**config.mk**
```make
export PLATFORM = asap7
export DESIGN_NAME = instr_fetch_unit
export DESIGN_NICKNAME = d
export VERILOG_FILES = /design/src/rtl/cpu_types_pkg.sv /design/src/rtl/fetch_buffer.sv /design/src/rtl/instr_fetch_unit.sv
export SDC_FILE = /design/constraint.sdc
export NUM_CORES = 1
export LEC_CHECK = 0
export BUFFER_PORTS_ARGS = -buffer_cell BUFx2_ASAP7_75t_R
export CELL_PAD_IN_SITES_DETAIL_PLACEMENT = 0
export CELL_PAD_IN_SITES_GLOBAL_PLACEMENT = 1
export CORE_MARGIN = 3
export CORE_UTILIZATION = 30
export CORNER = WC
export CTS_CLUSTER_SIZE = 25
export DETAILED_ROUTE_END_ITERATION = 12
export PLACE_DENSITY = 0.68
export REMOVE_ABC_BUFFERS = 1
export SLEW_MARGIN = 20
export SYNTH_ARGS = -nofsm -noshare
export SYNTH_HDL_FRONTEND = slang
export SYNTH_SLANG_ARGS = --single-unit
```
**constraint.sdc**
```tcl
# times in ps, capacitances in fF
create_clock -name CLK -period 1220 [get_ports CLK]
set_input_delay 122 -clock CLK [delete_from_list [all_inputs] [get_ports CLK]]
set_output_delay 122 -clock CLK [all_outputs]
set_load 2 [all_outputs]
```
**src/rtl/cpu_types_pkg.sv**
```systemverilog
// rtl/cpu_types_pkg.sv - shared CPU types: word, fetch state, fetch buffer entry
package cpu_types_pkg;

    typedef logic [31:0] word_t;

    typedef enum logic [1:0] {
        FETCH,
        FULL,
        HALTED
    } fetch_state_t;

    typedef struct packed {
        word_t instr;
        word_t npc;
    } fetch_entry_t;

    localparam int FETCH_DEPTH = 2;

endpackage

```
**src/rtl/fetch_buffer.sv**
```systemverilog
// rtl/fetch_buffer.sv - small synchronous FIFO of fetched words; flush beats push and pop
module fetch_buffer
    import cpu_types_pkg::*;
#(
    parameter int DEPTH = FETCH_DEPTH,
    parameter int CW    = $clog2(DEPTH + 1)
) (
    input  logic         CLK,
    input  logic         RST,
    input  logic         push,
    input  logic         pop,
    input  logic         flush,
    input  fetch_entry_t din,
    output fetch_entry_t head,
    output logic [CW-1:0] count
);

    localparam int PW = (DEPTH > 1) ? $clog2(DEPTH) : 1;

    fetch_entry_t   r_mem [DEPTH];
    logic [PW-1:0]  r_rd;
    logic [PW-1:0]  r_wr;
    logic [CW-1:0]  r_count;
    logic           w_do_push;
    logic           w_do_pop;

    function automatic logic [PW-1:0] ptr_inc(input logic [PW-1:0] p);
        return (p == PW'(DEPTH - 1)) ? '0 : p + 1'b1;
    endfunction

    // A push into a full buffer is only legal when the head leaves in the same cycle.
    assign w_do_push = push && ((r_count != CW'(DEPTH)) || pop);
    assign w_do_pop  = pop && (r_count != '0);

    always_ff @(posedge CLK) begin
        if (RST || flush) begin
            r_rd    <= '0;
            r_wr    <= '0;
            r_count <= '0;
        end else begin
            if (w_do_push) r_wr <= ptr_inc(r_wr);
            if (w_do_pop)  r_rd <= ptr_inc(r_rd);
            r_count <= r_count + CW'(w_do_push) - CW'(w_do_pop);
        end
    end

    always_ff @(posedge CLK) begin
        if (w_do_push && !flush) r_mem[r_wr] <= din;
    end

    assign head  = r_mem[r_rd];
    assign count = r_count;

endmodule

```
**src/rtl/instr_fetch_unit.sv**
```systemverilog
// rtl/instr_fetch_unit.sv - PC owner and 2-deep instruction prefetcher feeding decode
// Optional perf counters (fetch_cnt, stall_cnt) when IFETCH_PERF_EN is defined.
module instr_fetch_unit
    import cpu_types_pkg::*;
#(
    parameter word_t PC_INIT = 32'h0000_0000,
    parameter int    DEPTH   = FETCH_DEPTH
) (
    input  logic        CLK,
    input  logic        RST,
    input  logic        ihit,
    input  logic [31:0] iload,
    output logic        iREN,
    output logic [31:0] iaddr,
    output logic [31:0] instr,
    output logic [31:0] npc,
    output logic        instr_valid,
    input  logic        instr_ready,
    input  logic        halt,
    input  logic        redirect,
    input  logic [31:0] redirect_pc,
`ifdef IFETCH_PERF_EN
    output logic [31:0] fetch_cnt,
    output logic [31:0] stall_cnt,
`endif
    output logic        halted
);

    localparam int CW = $clog2(DEPTH + 1);

    fetch_state_t  r_state;
    fetch_state_t  w_state_next;
    word_t         r_pc;
    word_t         w_pc_next;
    logic          w_push;
    logic          w_pop;
    logic          w_flush;
    logic          w_consume;
    logic [CW-1:0] w_count;
    logic [CW-1:0] w_count_next;
    fetch_entry_t  w_head;
    fetch_entry_t  w_din;

    fetch_buffer #(.DEPTH(DEPTH), .CW(CW)) u_buf (
        .CLK   (CLK),
        .RST   (RST),
        .push  (w_push),
        .pop   (w_pop),
        .flush (w_flush),
        .din   (w_din),
        .head  (w_head),
        .count (w_count)
    );

    assign w_consume   = instr_valid && instr_ready;
    assign w_din       = '{instr: iload, npc: r_pc + 32'd4};
    assign w_count_next = w_count + CW'(w_push) - CW'(w_pop);

    // Halt beats redirect, redirect beats any fetch or consume in the same cycle.
    always_comb begin
        w_state_next = r_state;
        w_pc_next    = r_pc;
        w_push       = 1'b0;
        w_pop        = 1'b0;
        w_flush      = 1'b0;
        if (r_state == HALTED) begin
            w_flush = 1'b1;
        end else if (w_consume && halt) begin
            w_flush      = 1'b1;
            w_state_next = HALTED;
        end else if (redirect) begin
            w_flush      = 1'b1;
            w_pc_next    = redirect_pc & ~32'h3;
            w_state_next = FETCH;
        end else begin
            w_push = ihit && (r_state == FETCH);
            w_pop  = w_consume;
            if (w_push) w_pc_next = r_pc + 32'd4;
            w_state_next = (w_count_next == CW'(DEPTH)) ? FULL : FETCH;
        end
    end

    always_ff @(posedge CLK) begin
        if (RST) begin
            r_state <= FETCH;
            r_pc    <= PC_INIT & ~32'h3;
        end else begin
            r_state <= w_state_next;
            r_pc    <= w_pc_next;
        end
    end

    assign iREN        = (r_state == FETCH) && !RST;
    assign iaddr       = r_pc;
    assign instr_valid = (w_count != '0);
    assign instr       = instr_valid ? w_head.instr : 32'h0;
    assign npc         = instr_valid ? w_head.npc : 32'h0;
    assign halted      = (r_state == HALTED);

`ifdef IFETCH_PERF_EN
    logic [31:0] r_fetch_cnt;
    logic [31:0] r_stall_cnt;

    always_ff @(posedge CLK) begin
        if (RST) begin
            r_fetch_cnt <= '0;
            r_stall_cnt <= '0;
        end else if (r_state != HALTED) begin
            if (w_consume)     r_fetch_cnt <= r_fetch_cnt + 32'd1;
            if (iREN && !ihit) r_stall_cnt <= r_stall_cnt + 32'd1;
        end
    end

    assign fetch_cnt = r_fetch_cnt;
    assign stall_cnt = r_stall_cnt;
`endif

endmodule

```
Yosys cells after proc, flatten, opt, wreduce, memory -nomap -nowiden

Memories as Yosys holds them, arrays and structs flattened. A register that Yosys moved wholly into a read port is not among the register bits.
Index checks and enable logic that the tools add are counted.

Add/sub/neg operators: 7
Equal/unequal tests: 3
Multiplexer cells: 22
Bitwise logic cells: 2
Reduce and logical (&&, ||, !) cells: 15

Operators with widths:

| cell                                                             | count |
|---|---|
| 32-bit 2-to-1 mux                                                | 4 |
| 32-bit by 3-bit adder with 32-bit output (second input constant) | 1 |
| 1-bit 2-to-1 mux                                                 | 17 |
| 1-bit logical AND                                                | 7 |
| 2-bit by 1-bit adder with 2-bit output                           | 2 |
| 2-bit equality test (second input constant)                      | 2 |
| 2-bit nonzero test                                               | 2 |
| 2-bit by 1-bit subtractor with 2-bit output                      | 2 |
| 3-bit AND reduction                                              | 1 |
| 1-bit adder (second input constant)                              | 2 |
| 1-bit logical NOT                                                | 2 |
| 2-bit logical NOT                                                | 1 |
| 1-bit logical OR                                                 | 2 |
| 2-bit 2-to-1 mux                                                 | 1 |
| 2-bit inequality test (second input constant)                    | 1 |
| 1-bit NOT                                                        | 2 |

Register bits after elaboration: 38
Bits in writable memories: 128
Input port bits: 70
Word-level logic and storage cells: 55
Memories kept: 1

Memory list:

| name        | depth | width | read ports | clocked after memory_dff | write ports | line               | source |
|---|---|---|---|---|---|---|---|
| u_buf.r_mem | 2     | 64    | 1          | 1                        | 1           | fetch_buffer.sv:20 | `fetch_entry_t r_mem [DEPTH];` |

Logic depth before layout (Yosys ltp)

Gate-level depths: netlist (run 1).

Depth in word-level cells: 11
Mapped depth: 10
Depth with buffers taken out: 6

Cells and area by module

A second synthesis (run 1) with hierarchy kept.

Cell total of the unflattened synthesis: 1,157
Area total of the unflattened synthesis: 137.081 um^2

Modules (own cells, without submodules):

| module           | instances | cells an instance | area an instance (um^2) |
|---|---|---|---|
| fetch_buffer     | 1         | 743               | 92.014 |
| instr_fetch_unit | 1         | 414               | 45.067 |

Least setup slack after synthesis (run 1)

OpenSTA, ideal clock, no wires.

Path type: reg2reg
Start: register r_pc[5] (netlist: iaddr[5])
End: register r_pc[31] (netlist: iaddr[31])
Data arrival time: 465.0 ps
Data required time: 1,192.4 ps
Path slack: 727.5 ps
Stages on the path, launching flop included: 9
Buffers on the path: 3
Clock period less this slack: 492.5 ps
Cell sequence: DFFHQNx1 -> OR5x1 -> BUFx3 -> OR4x1 -> BUFx6f -> NOR2x1 -> AO32x1 -> AO32x1 -> BUFx2

Word-level cells in the longest chain between the ends: 3

Ends and longest elaborated chain:

| what                                     | line                   | source |
|---|---|---|
| from (decl)                              | instr_fetch_unit.sv:33 | `word_t r_pc;` |
| from (signal assigned)                   | instr_fetch_unit.sv:86 | `r_pc <= PC_INIT & ~32'h3;` |
| from (signal assigned)                   | instr_fetch_unit.sv:89 | `r_pc <= w_pc_next;` |
| 32-bit by 3-bit adder with 32-bit output | instr_fetch_unit.sv:78 | `if (w_push) w_pc_next = r_pc + 32'd4;` |
| 32-bit 2-to-1 mux                        | instr_fetch_unit.sv:78 |  |
| 32-bit 2-to-1 mux                        | instr_fetch_unit.sv:71 | `end else if (redirect) begin` |

No other way between the ends. The select of a mux whose other input is x is not followed.
A chain may end at the register's enable or synchronous reset.

Worst setup path in the final report (run 1)

Start: register u_buf.r_count[0] (netlist: u_buf.count[0])
End: output port instr[0]

Word-level cells in the longest chain between the ends: 2

Ends and longest elaborated chain:

| what                   | line                   | source |
|---|---|---|
| from (decl)            | fetch_buffer.sv:23     | `logic [CW-1:0] r_count;` |
| from (signal assigned) | fetch_buffer.sv:43     | `r_count <= r_count + CW'(w_do_push) - CW'(w_do_pop);` |
| 2-bit nonzero test     | instr_fetch_unit.sv:95 | `assign instr_valid = (w_count != '0);` |
| 32-bit 2-to-1 mux      | instr_fetch_unit.sv:96 | `assign instr = instr_valid ? w_head.instr : 32'h0;` |
| to (decl)              | instr_fetch_unit.sv:15 | `output logic [31:0] instr,` |

No other way between the ends.

==> impl_metrics.json, run 1 <==
{
  "crit_chain": "AND2x2 > INVx2 > BUFx2 > OA211x2 > BUFx2",
  "worstPathArrival_ps": 651,
  "grt_pass1_vias": 8645,
  "synth_top_cell_area_share_pct": 35.8,
  "fin_crit_sh_pct": 63.3,
  "synth_top_cells_by_count": "DFFHQNx1 (161), BUFx2 (156), INVx1 (142), OR3x1 (119), OA21x2 (112)",
  "drt_first_pass_iters": 4,
  "die_h_um": 26.9,
  "syn_avg_cell_area_um2": 0.120,
  "r2r-start": "u_buf.count[0]",
  "viasPerCell": 7.36,
  "synth_top_cell_by_area": "DFFHQNx1",
  "grt_max_degree": 95,
  "drc": 0,
  "grt_pass1_wl_um": 5250,
  "period_needed_ps": 773,
  "worstPathMaxFanout": 39,
  "fill_cells": 2106,
  "worstMarginPinSlew_ps": 231,
  "clkTransAtPathRegs_ps": 27,
  "cts_setup_buffers": 0,
  "start_kind": "register",
  "drive_gt1_share_pct": 39.2,
  "max_stage_delay_ps": 125,
  "design.core.area_um2": 428,
  "r2r_slack_ps": 520,
  "power.density_mw_per_mm2": 2560,
  "final_nets": 1206,
  "cp-end-kind": "primary output",
  "antennaDiodeCount": 0,
  "grt_use_total_pct": 5.85,
  "vias": 9575,
  "synth_cell_type_count": 35,
  "drv_cap": 0,
  "status": "complete, no violations",
  "hold_viol": 0,
  "rsz0062_at_grt": "false",
  "cts_hold_buf": 0,
  "syn_area_um2": 131,
  "ys_top_cells_by_area": "DFFHQNx1 (36%), OA21x2 (8.7%), BUFx2 (8.7%)",
  "min_path_type": "in2reg",
  "cp-startpoint": "u_buf.count[0]",
  "leakagePower_nw": 1840,
  "hpwl_um": 2500,
  "timing.final.max_slew_violations": 0,
  "clkSinkCount": 161,
  "io_pins": 169,
  "grt_overflow_total": 0,
  "utilization_pct": 33.6,
  "first_iter_violations": 170,
  "synth_most_common_cell": "DFFHQNx1",
  "ys.flop_type": "DFFHQNx1",
  "start_util_pct": 30.6,
  "maxSlewHeadroom_pct": 27.8,
  "required_ps": 1098,
  "wire_per_inst_um": 2.75,
  "fin_setup_tns_ps": 0,
  "clock_tree.root_cell": "BUFx4",
  "ctsResizeCount": 0,
  "cts_tree": "done",
  "areaGrowthSynthToFinish_pct": 9.73,
  "die-area_um2": 724,
  "async_flop_share_pct": 0,
  "yosysSeqAreaShare_pct": 35.8,
  "critPathTopFamily": "buffers and inverters",
  "die_x_um": 26.9,
  "min_from": "redirect_pc[9]",
  "cp_num_buf_inv": 3,
  "wl_um": 3580,
  "drtAntennaViolNets": 0,
  "clk_latency_ps": 134,
  "netlist_instances": 1095,
  "clock_path_buffers": 2,
  "crit_slowest_cell": "DFFHQNx1",
  "synth_seq_cells": 161,
  "yosys_warnings": 1,
  "fmax_ghz": 1.29,
  "crit_path_frequent_cell": "BUFx2",
  "rows": 76,
  "globalplace.congestion": 0.531,
  "setup_viol": 0,
  "worstSetupPathType": "reg2out",
  "ir_worst_vdd_uv": 1280,
  "cts_buffers": 17,
  "io_buffer_count": 162,
  "skew_ps": 11.7,
  "whs_ps": 44.7,
  "h-tree-depth": 4
}
==> final timing paths <==
| check | to | cells past startpoint |
|---|---|---|
| min reg2reg | u_buf.r_mem[1][14] | 1 |
| min | iaddr[9] | 4 |
| max reg2reg | u_buf.r_mem[1][4] | 8 |
| max | instr[0] | 5 |
==> registers in the layout, summed over array words and instances (netlist names), named ones only <==
| signal | cells |
|---|---|
| u_buf.r_mem | 124 |
| u_buf.r_rd | 1 |
| u_buf.count | 2 |
| u_buf.r_wr | 1 |
| r_state | 2 |
| iaddr | 30 |
==> placed cells by master, fill, tap and decap left out, drive strengths merged, types with 19 or more instances in the layout <==
| master | synthesis | routed |
|---|---|---|
| BUF | 162 | 206 |
| DFFHQN | 161 | 161 |
| INV | 142 | 149 |
| OR3 | 119 | 119 |
| OA21 | 112 | 112 |
| NAND2 | 84 | 84 |
| OA211 | 76 | 76 |
| OAI21 | 41 | 41 |
| AOI21 | 38 | 38 |
| AO21 | 35 | 35 |
| XNOR2 | 19 | 19 |
==> logic make-up (layout without fill, tap and decap cells) <==
kind of cell / after synthesis / in the layout / share of synthesized area [%]
xor+xnor: 19 / 19 / 2.32
compound gates: 333 / 333 / 28.7
other cells: 1 / 4 / 0.0334
simple gates: 277 / 277 / 19.3
buf+inv: 304 / 355 / 13.9
flops: 161 / 161 / 35.8
==> per-layer routing <==
metal	vias to the layer above	wire length [µm]	track usage [%]
M7	-	0	0
M6	0	0	0
M5	0	177	2.08
M4	108	424	3.76
M3	465	1550	10.6
M2	5286	1430	12.3
M1	3716	-	-
==> layout make-up <==
| type | instances | area (µm²) | area share (%) |
|---|---|---|---|
| clock buffer | 25 | 4.53 | 3.15 |
| tie | 4 | 0.175 | 0.122 |
| timing repair buffer | 181 | 15.0 | 10.4 |
| tap | 152 | 4.43 | 3.08 |
| inverter | 142 | 6.23 | 4.33 |
| sequential | 161 | 47.0 | 32.7 |
| multi-input combinational | 629 | 65.9 | 45.8 |
| clock inverter | 7 | 0.554 | 0.385 |
==> worst register-to-register path, stage by stage (launching register included) <==
cell and delay [ps]:
DFFHQNx1 123, AND2x2 61, OR3x1 65, OA211x2 133
BUFx5 96, BUFx16f 47, BUFx16f 61, OR3x1 74
OAI21x1 14
==> power by group <==
part	switching, mW	internal, mW	leakage [nW]
clock	0.0479	0.0613	99.7
combinational	0.0353	0.0429	1260
sequential	0.0148	0.165	486
==> stage by stage <==
stage | cells | worst slack [ps] | cell area, µm² | total power, mW
6_report | 1301 | 448 | 144 | 0.369
5_1_grt | 1301 | 396 | 144 | 0.382
4_1_cts | 1295 | 427 | 142 | 0.372
3_5_place_dp | 1263 | 503 | 137 | 0.264
3_3_place_gp | 1261 | 435 | 137 | 0.263
2_1_floorplan | 936 | 266 | 119 | 0.246
Note: power is estimated with default switching activity, not from simulation.
==> run 2, diff against run 1 <==
--- a/config.mk
+++ b/config.mk
@@ -5,6 +5,7 @@
 export SDC_FILE = /design/constraint.sdc
 export NUM_CORES = 1
 export LEC_CHECK = 0
+export ABC_AREA = 1
 export BUFFER_PORTS_ARGS = -buffer_cell BUFx2_ASAP7_75t_R
 export CELL_PAD_IN_SITES_DETAIL_PLACEMENT = 0
 export CELL_PAD_IN_SITES_GLOBAL_PLACEMENT = 1
==> constraint.sdc (replaced) <==
# times in ps, capacitances in fF
create_clock -name CLK -period 781 [get_ports CLK]
set_input_delay 78.1 -clock CLK [delete_from_list [all_inputs] [get_ports CLK]]
set_output_delay 78.1 -clock CLK [all_outputs]
set_load 2 [all_outputs]
==> run 2 against run 1 <==
  * Power up 68%
  * Design area up 8.4%
  * Clock skew down 3.7 ps
  * Global-route usage down 0.34 points
  * Clock-buffer cell count up 3
  * Die area up 0.84%
  * Non-clock buffer count up 111
  * Core utilization up 2.6 points
  * Sequential share of layout area down 2.5 points
==> impl_metrics.json, run 2 <==
{
  "areaGrowthSynthToFinish_pct": 17.6,
  "antennaDiodeCount": 0,
  "p_comb_share_pct": 21.2,
  "viasPerCell": 6.45,
  "maxSlewHeadroom_pct": 24.9,
  "power.density_mw_per_mm2": 3970,
  "async_flop_share_pct": 0,
  "clock_path_buffers": 2,
  "cp_num_buf_inv": 4,
  "swShare_pct": 26.8,
  "io_buffer_count": 162,
  "min_from": "redirect_pc[8]",
  "critPathTopFamily": "buffers and inverters",
  "crit_path_frequent_cell": "BUFx2",
  "final_common_cell": "BUFx2",
  "syn_avg_cell_area_um2": 0.120,
  "hold_depth": 4,
  "die_h_um": 27.0,
  "rows": 76,
  "r2r-end": "u_buf.r_mem[1][61]",
  "globalplace.congestion": 0.526,
  "synth_most_common_cell": "NAND2x1",
  "worstSetupPathType": "reg2out",
  "grt_pass1_vias": 8694,
  "synth_top_cells_by_count": "NAND2x1 (182), DFFHQNx1 (161), INVx1 (151), OAI21x1 (138), BUFx2 (109)",
  "vias": 9333,
  "worstPathMaxFanout": 25,
  "fin_crit_sh_pct": 84.8,
  "clkTransAtPathRegs_ps": 25,
  "clkSinkCount": 161,
  "hpwl_um": 2400,
  "multiInputGateArea_um2": 68.1,
  "min_to": "iaddr[8]",
  "clock_tree.root_cell": "BUFx4",
  "h-tree-depth": 4,
  "dp.cells": 1301,
  "drtAntennaViolNets": 0,
  "grt_overflow_total": 0,
  "grt_use_total_pct": 5.51,
  "regMostFlops": "u_buf.r_mem",
  "cts_setup_buffers": 0,
  "ys_top_cells_by_area": "DFFHQNx1 (35%), OAI21x1 (12%), NAND2x1 (12%)",
  "leakagePower_nw": 1950,
  "skew_ps": 8.00,
  "cp-end-kind": "primary output",
  "largest_reg_flops": 124,
  "synth_top_cell_by_area": "DFFHQNx1",
  "mostFrequentLayoutCells": "BUFx2 (280), NAND2x1 (182), DFFHQNx1 (159), INVx1 (149), OAI21x1 (138)",
  "rsz0062_at_grt": "false",
  "setup_viol": 0,
  "grt_max_degree": 56,
  "crit_chain": "NAND2x2 > BUFx2 > BUFx6f > BUFx10 > OA211x2 > BUFx2",
  "io_pins": 169,
  "fill_cells": 2125,
  "start_util_pct": 30.8,
  "worstMarginPinSlew_ps": 240,
  "fmax_ghz": 1.51,
  "netlist_instances": 1104,
  "cts_tree": "done",
  "register_area_um2": 47.0,
  "timing.final.max_slew_violations": 0,
  "seqPwrFrac_pct": 43.1,
  "crit_slowest_cell": "DFFHQNx1",
  "final_nets": 1352,
  "synth_top_cell_area_share_pct": 35.4,
  "syn_area_um2": 133,
  "p_int_uw": 451,
  "r2r_slack_ps": 175,
  "p_switching_uw": 165,
  "max_stage_delay_ps": 103,
  "synth_seq_cells": 161,
  "synth_cell_type_count": 26,
  "r2r-start": "u_buf.count[0]",
  "hold_viol": 0,
  "clock_power_share_pct": 35.8,
  "ir_worst_vdd_uv": 1640,
  "required_ps": 703,
  "die_x_um": 27.0,
  "wl_um": 3310,
  "min_path_type": "in2reg",
  "status": "complete, no violations",
  "worstPathArrival_ps": 584,
  "start_kind": "register",
  "design.core.area_um2": 430,
  "ys.flop_type": "DFFHQNx1",
  "stdcell_count": 1447,
  "r2r_cells": 9,
  "yosys_warnings": 1,
  "wire_per_inst_um": 2.29,
  "clk_latency_ps": 133,
  "drv_cap": 0,
  "die-area_um2": 730,
  "drive_gt1_share_pct": 35.0,
  "drc": 0,
  "period_needed_ps": 662,
  "first_iter_violations": 105,
  "drt_first_pass_iters": 4,
  "fin_setup_tns_ps": 0,
  "yosysSeqAreaShare_pct": 35.4,
  "grt_pass1_wl_um": 4930,
  "cts_buffers": 17
}
## run 2: cell types whose count changed in the layout (fill, tap and decap cells not counted), moves of 31 or more
cell / delta
NOR2x1: +31
OAI21x1: +97
OR3x1: -119
BUFx2: +110
AO21x1: +52
OA21x2: -87
NAND2x1: +98
## run 2: timing repair
action                                  4_1_cts  5_1_grt
hold buffers                                 96       12
endpoints found under the hold margin        90       18
gates resized for setup                       0        0
endpoints found under the setup margin        0        0
## run 2: metrics by stage
step | setup WS (ps) | hold slack, ps | instance area (µm²) | power [mW] | util (%)
floorplan | -284 | 74.4 | 122 | 0.373 | -
finish | 119 | 14.4 | 156 | 0.618 | 36.3
global placement | 185 | 75.9 | 140 | 0.394 | 32.5
detailed placement | 184 | 76.6 | 140 | 0.396 | 32.5
global route | 68.3 | 0.740 | 156 | 0.641 | 36.3
CTS | 85.8 | 0.570 | 154 | 0.623 | 35.7
## run 2: how the worst max path moves through the flow
stage | from | endpoint | depth (start not counted)
floorplan | u_buf.count[0] | u_buf.r_mem[1][12] | 8
global placement | u_buf.count[0] | u_buf.r_mem[1][63] | 9
detailed placement | u_buf.count[0] | u_buf.r_mem[1][51] | 9
CTS | u_buf.count[1] | npc[16] | 4
global route | u_buf.count[1] | npc[16] | 6
finish | u_buf.count[1] | npc[16] | 6
## run 2: power groups by stage
stage / Combinational (mW) / Sequential (mW) / Clock (mW)
floorplan: 0.101 / 0.271 / 0
global placement: 0.122 / 0.273 / 0
detailed placement: 0.123 / 0.273 / 0
CTS: 0.130 / 0.266 / 0.226
global route: 0.140 / 0.268 / 0.233
finish: 0.131 / 0.266 / 0.221
## run 2: logic make-up (layout without fill, tap and decap cells)
group,count (synthesis),after routing,share of synthesized area [%]
other,1,4,0.0330
AO/OA/AOI/OAI,359,359,29.5
buffers and inverters,288,476,13.1
AND/OR/NAND/NOR,283,283,20.4
flip-flops,161,161,35.4
XOR/XNOR,12,12,1.45
## run 2: layout make-up
class                           count  share of cell area [%]
Tap cell                          152                    2.84
Multi-Input combinational cell    654                    43.7
Clock inverter                      4                   0.253
Tie cell                            4                   0.112
Clock buffer                       28                    4.21
Inverter                          152                    4.31
Sequential cell                   161                    30.1
Timing Repair Buffer              292                    14.4
## run 2: metal layers
metal	vias up	wire length, µm	track usage, %
M4	112	367	3.74
M2	5024	1300	11.2
M1	3842	-	-
M3	355	1500	10.3
M6	0	0	0
M5	0	144	1.79
M7	-	0	0
## run 2: worst reg2reg max path, stage by stage, from the launching register on
cell      delay [ps]
DFFHQNx1         103
NAND2x2           62
NAND2x1           59
NOR2x1            53
NAND2x2           39
AOI21x1           29
NAND2x2           55
BUFx3            104
NAND2x1           57
OAI21x1           18
==> run 3, diff against run 2 <==
--- a/config.mk
+++ b/config.mk
@@ -5,7 +5,7 @@
 export SDC_FILE = /design/constraint.sdc
 export NUM_CORES = 1
 export LEC_CHECK = 0
-export ABC_AREA = 1
+export ABC_AREA = 0
 export BUFFER_PORTS_ARGS = -buffer_cell BUFx2_ASAP7_75t_R
 export CELL_PAD_IN_SITES_DETAIL_PLACEMENT = 0
 export CELL_PAD_IN_SITES_GLOBAL_PLACEMENT = 1
==> constraint.sdc (replaced) <==
# times in ps, capacitances in fF
create_clock -name CLK -period 660 [get_ports CLK]
set_input_delay 66 -clock CLK [delete_from_list [all_inputs] [get_ports CLK]]
set_output_delay 66 -clock CLK [all_outputs]
set_load 2 [all_outputs]
==> run 3 against run 2 <==
  * Critical path depth fell by 1
  * Sequential share of layout area rose by 1.7 points
  * Core utilization fell by 1.8 points
  * Clock skew rose by 2.2 ps
  * Register-to-register slack got worse by 65 ps
  * Combinational power rose by 15%
  * Clock power fell by 7%
  * Critical endpoint is now npc[13]
  * Largest cell class unchanged
==> impl_metrics.json, run 3 (synthesis results as in run 1) <==
{
  "die-area_um2": 724,
  "regMostFlops": "u_buf.r_mem",
  "fmax_ghz": 1.61,
  "design.core.area_um2": 428,
  "rows": 76,
  "timing.final.ws_setup_ps": 40.7,
  "grt_pass1_wl_um": 5260,
  "mostFrequentLayoutCells": "BUFx2 (229), DFFHQNx1 (160), INVx1 (141), OR3x1 (119), OA21x2 (112)",
  "grt_overflow_total": 0,
  "m2_usage_pct": 12.8,
  "drv_cap": 0,
  "fill_cells": 2061,
  "r2r-end": "u_buf.r_mem[0][22]",
  "r2r_slack_ps": 110,
  "final_area_um2": 147,
  "crit_slowest_cell": "OA211x2",
  "clk_latency_ps": 131,
  "power.density_mw_per_mm2": 4670,
  "fin_setup_tns_ps": 0,
  "vias": 9847,
  "start_kind": "register",
  "areaGrowthSynthToFinish_pct": 12.4,
  "die_x_um": 26.9,
  "die_h_um": 26.9,
  "p_int_uw": 504,
  "cp-end-kind": "primary output",
  "cts_tree": "done",
  "grt_use_total_pct": 5.81,
  "seqPwrFrac_pct": 48.2,
  "preCtsSetupSlack_ps": 122,
  "period_needed_ps": 619,
  "first_iter_violations": 166,
  "worstSetupPathType": "reg2out",
  "grt_use_m4_pct": 3.36,
  "cp_num_buf_inv": 3,
  "wire_per_inst_um": 2.65,
  "drt_first_pass_iters": 4,
  "clkTransAtPathRegs_ps": 26,
  "r2r_cells": 5,
  "dpl-instance-area_um2": 138,
  "grt_pass1_vias": 8635,
  "required_ps": 594,
  "hold_depth": 4,
  "worstMarginPinSlew_ps": 221,
  "worstPathArrival_ps": 553,
  "rsz0062_at_grt": "false",
  "maxSlewHeadroom_pct": 30.8,
  "hpwl_um": 2530,
  "h-tree-depth": 4,
  "crit_chain": "AND2x2 > INVx2 > BUFx5 > OA211x2 > BUFx2",
  "clkSinkCount": 161,
  "max_stage_delay_ps": 117,
  "hold_viol": 0,
  "final_common_cell": "BUFx2",
  "final_nets": 1265,
  "drtAntennaViolNets": 0,
  "ir_worst_vdd_uv": 1730,
  "p_switching_uw": 182,
  "io_pins": 169,
  "viasPerCell": 7.24,
  "clock_tree.root_cell": "BUFx4",
  "setup_viol": 0,
  "drive_gt1_share_pct": 42.1,
  "top_usage_layer": "M2",
  "stdcell_count": 1360,
  "io_buffer_count": 162,
  "skew_ps": 10.2,
  "leakagePower_nw": 1850,
  "timing.final.max_slew_violations": 0,
  "dp.cells": 1274,
  "r2r-start": "iaddr[10]",
  "fin_crit_sh_pct": 93.8,
  "start_util_pct": 30.6,
  "largest_reg_flops": 124,
  "min_path_type": "in2reg",
  "globalplace.congestion": 0.532,
  "cts_buffers": 17,
  "status": "complete, no violations",
  "swShare_pct": 26.5,
  "min_from": "redirect_pc[21]",
  "drc": 0,
  "min_to": "iaddr[21]",
  "finalPower_uw": 689,
  "clock_path_buffers": 2,
  "clock_power_share_pct": 29.9,
  "wl_um": 3600,
  "critPathTopFamily": "compound AO/OA/AOI/OAI gates",
  "grt_max_degree": 79,
  "antennaDiodeCount": 0,
  "p_comb_share_pct": 21.8,
  "worstPathMaxFanout": 65,
  "m3_usage_pct": 10.6
}
[run 3: cell types whose count changed in the layout (fill, tap and decap cells not counted), sizes merged, moves of 15 or more]
cell,delta
AO21,-52
NAND3,-19
OR4,+15
NAND2,-102
OR3,+119
BUF,-53
OAI21,-97
XNOR2,+17
NOR2,-30
OA21,+87
[run 3: what timing repair did]
action                                  in CTS  in global routing
resized for setup                            0                  0
hold buffers                                39                 12
setup buffers                                0                  2
endpoints found under the setup margin       0                 19
hold endpoints to repair                    53                 23
[run 3: routing by layer]
layer	vias to the layer above	routed length, µm
M1	3834	-
M2	5342	1450
M3	557	1590
M4	108	423
M5	6	140
M6	0	1
M7	-	0
[run 3: worst max-delay path by stage]
| stage | endpoint | cells past startpoint | slack (ps) | from |
|---|---|---|---|---|
| 2_1_floorplan | instr[0] | 1 | -238 | register |
| 3_3_place_gp | u_buf.r_mem[0][49] | 6 | 128 | u_buf.count[1] |
| 3_5_place_dp | iaddr[29] | 5 | 122 | iaddr[10] |
| 4_1_cts | npc[18] | 5 | 58 | u_buf.count[1] |
| 5_1_grt | npc[13] | 5 | 12 | u_buf.count[1] |
| 6_report | npc[13] | 5 | 41 | u_buf.count[1] |
[run 3: layout make-up]
class,instances,area (µm²),share of cell area [%]
timing repair buffer,240,18.1,12.3
clock inverter,5,0.642,0.435
tie,4,0.175,0.119
clock buffer,27,4.81,3.27
tap,152,4.43,3.01
inverter,142,6.23,4.23
sequential,161,47.0,31.9
multi-input combinational,629,65.9,44.8
[run 3: worst register-to-register path: cells and delay by family (launching register included)]
kind | cells | stage delay (ps)
AO/OA/AOI/OAI | 1 | 19
AND/OR/NAND/NOR | 3 | 321
XOR/XNOR | 1 | 78
flip-flops | 1 | 103
[run 3: through the flow]
step	hold WS [ps]	utilization, %
after floorplan	57.3	-
after global placement	75.4	32.2
after detailed placement	76.2	32.2
after CTS	0.0587	34.1
after global routing	5.95	34.4
final	13.4	34.4
[run 3: power by group through the flow]
stage / logic, mW / clock network (mW) / registers [mW]
floorplan: 0.117 / 0 / 0.337
global placement: 0.145 / 0 / 0.340
detailed placement: 0.147 / 0 / 0.340
CTS: 0.151 / 0.209 / 0.332
global route: 0.160 / 0.217 / 0.335
finish: 0.150 / 0.206 / 0.332
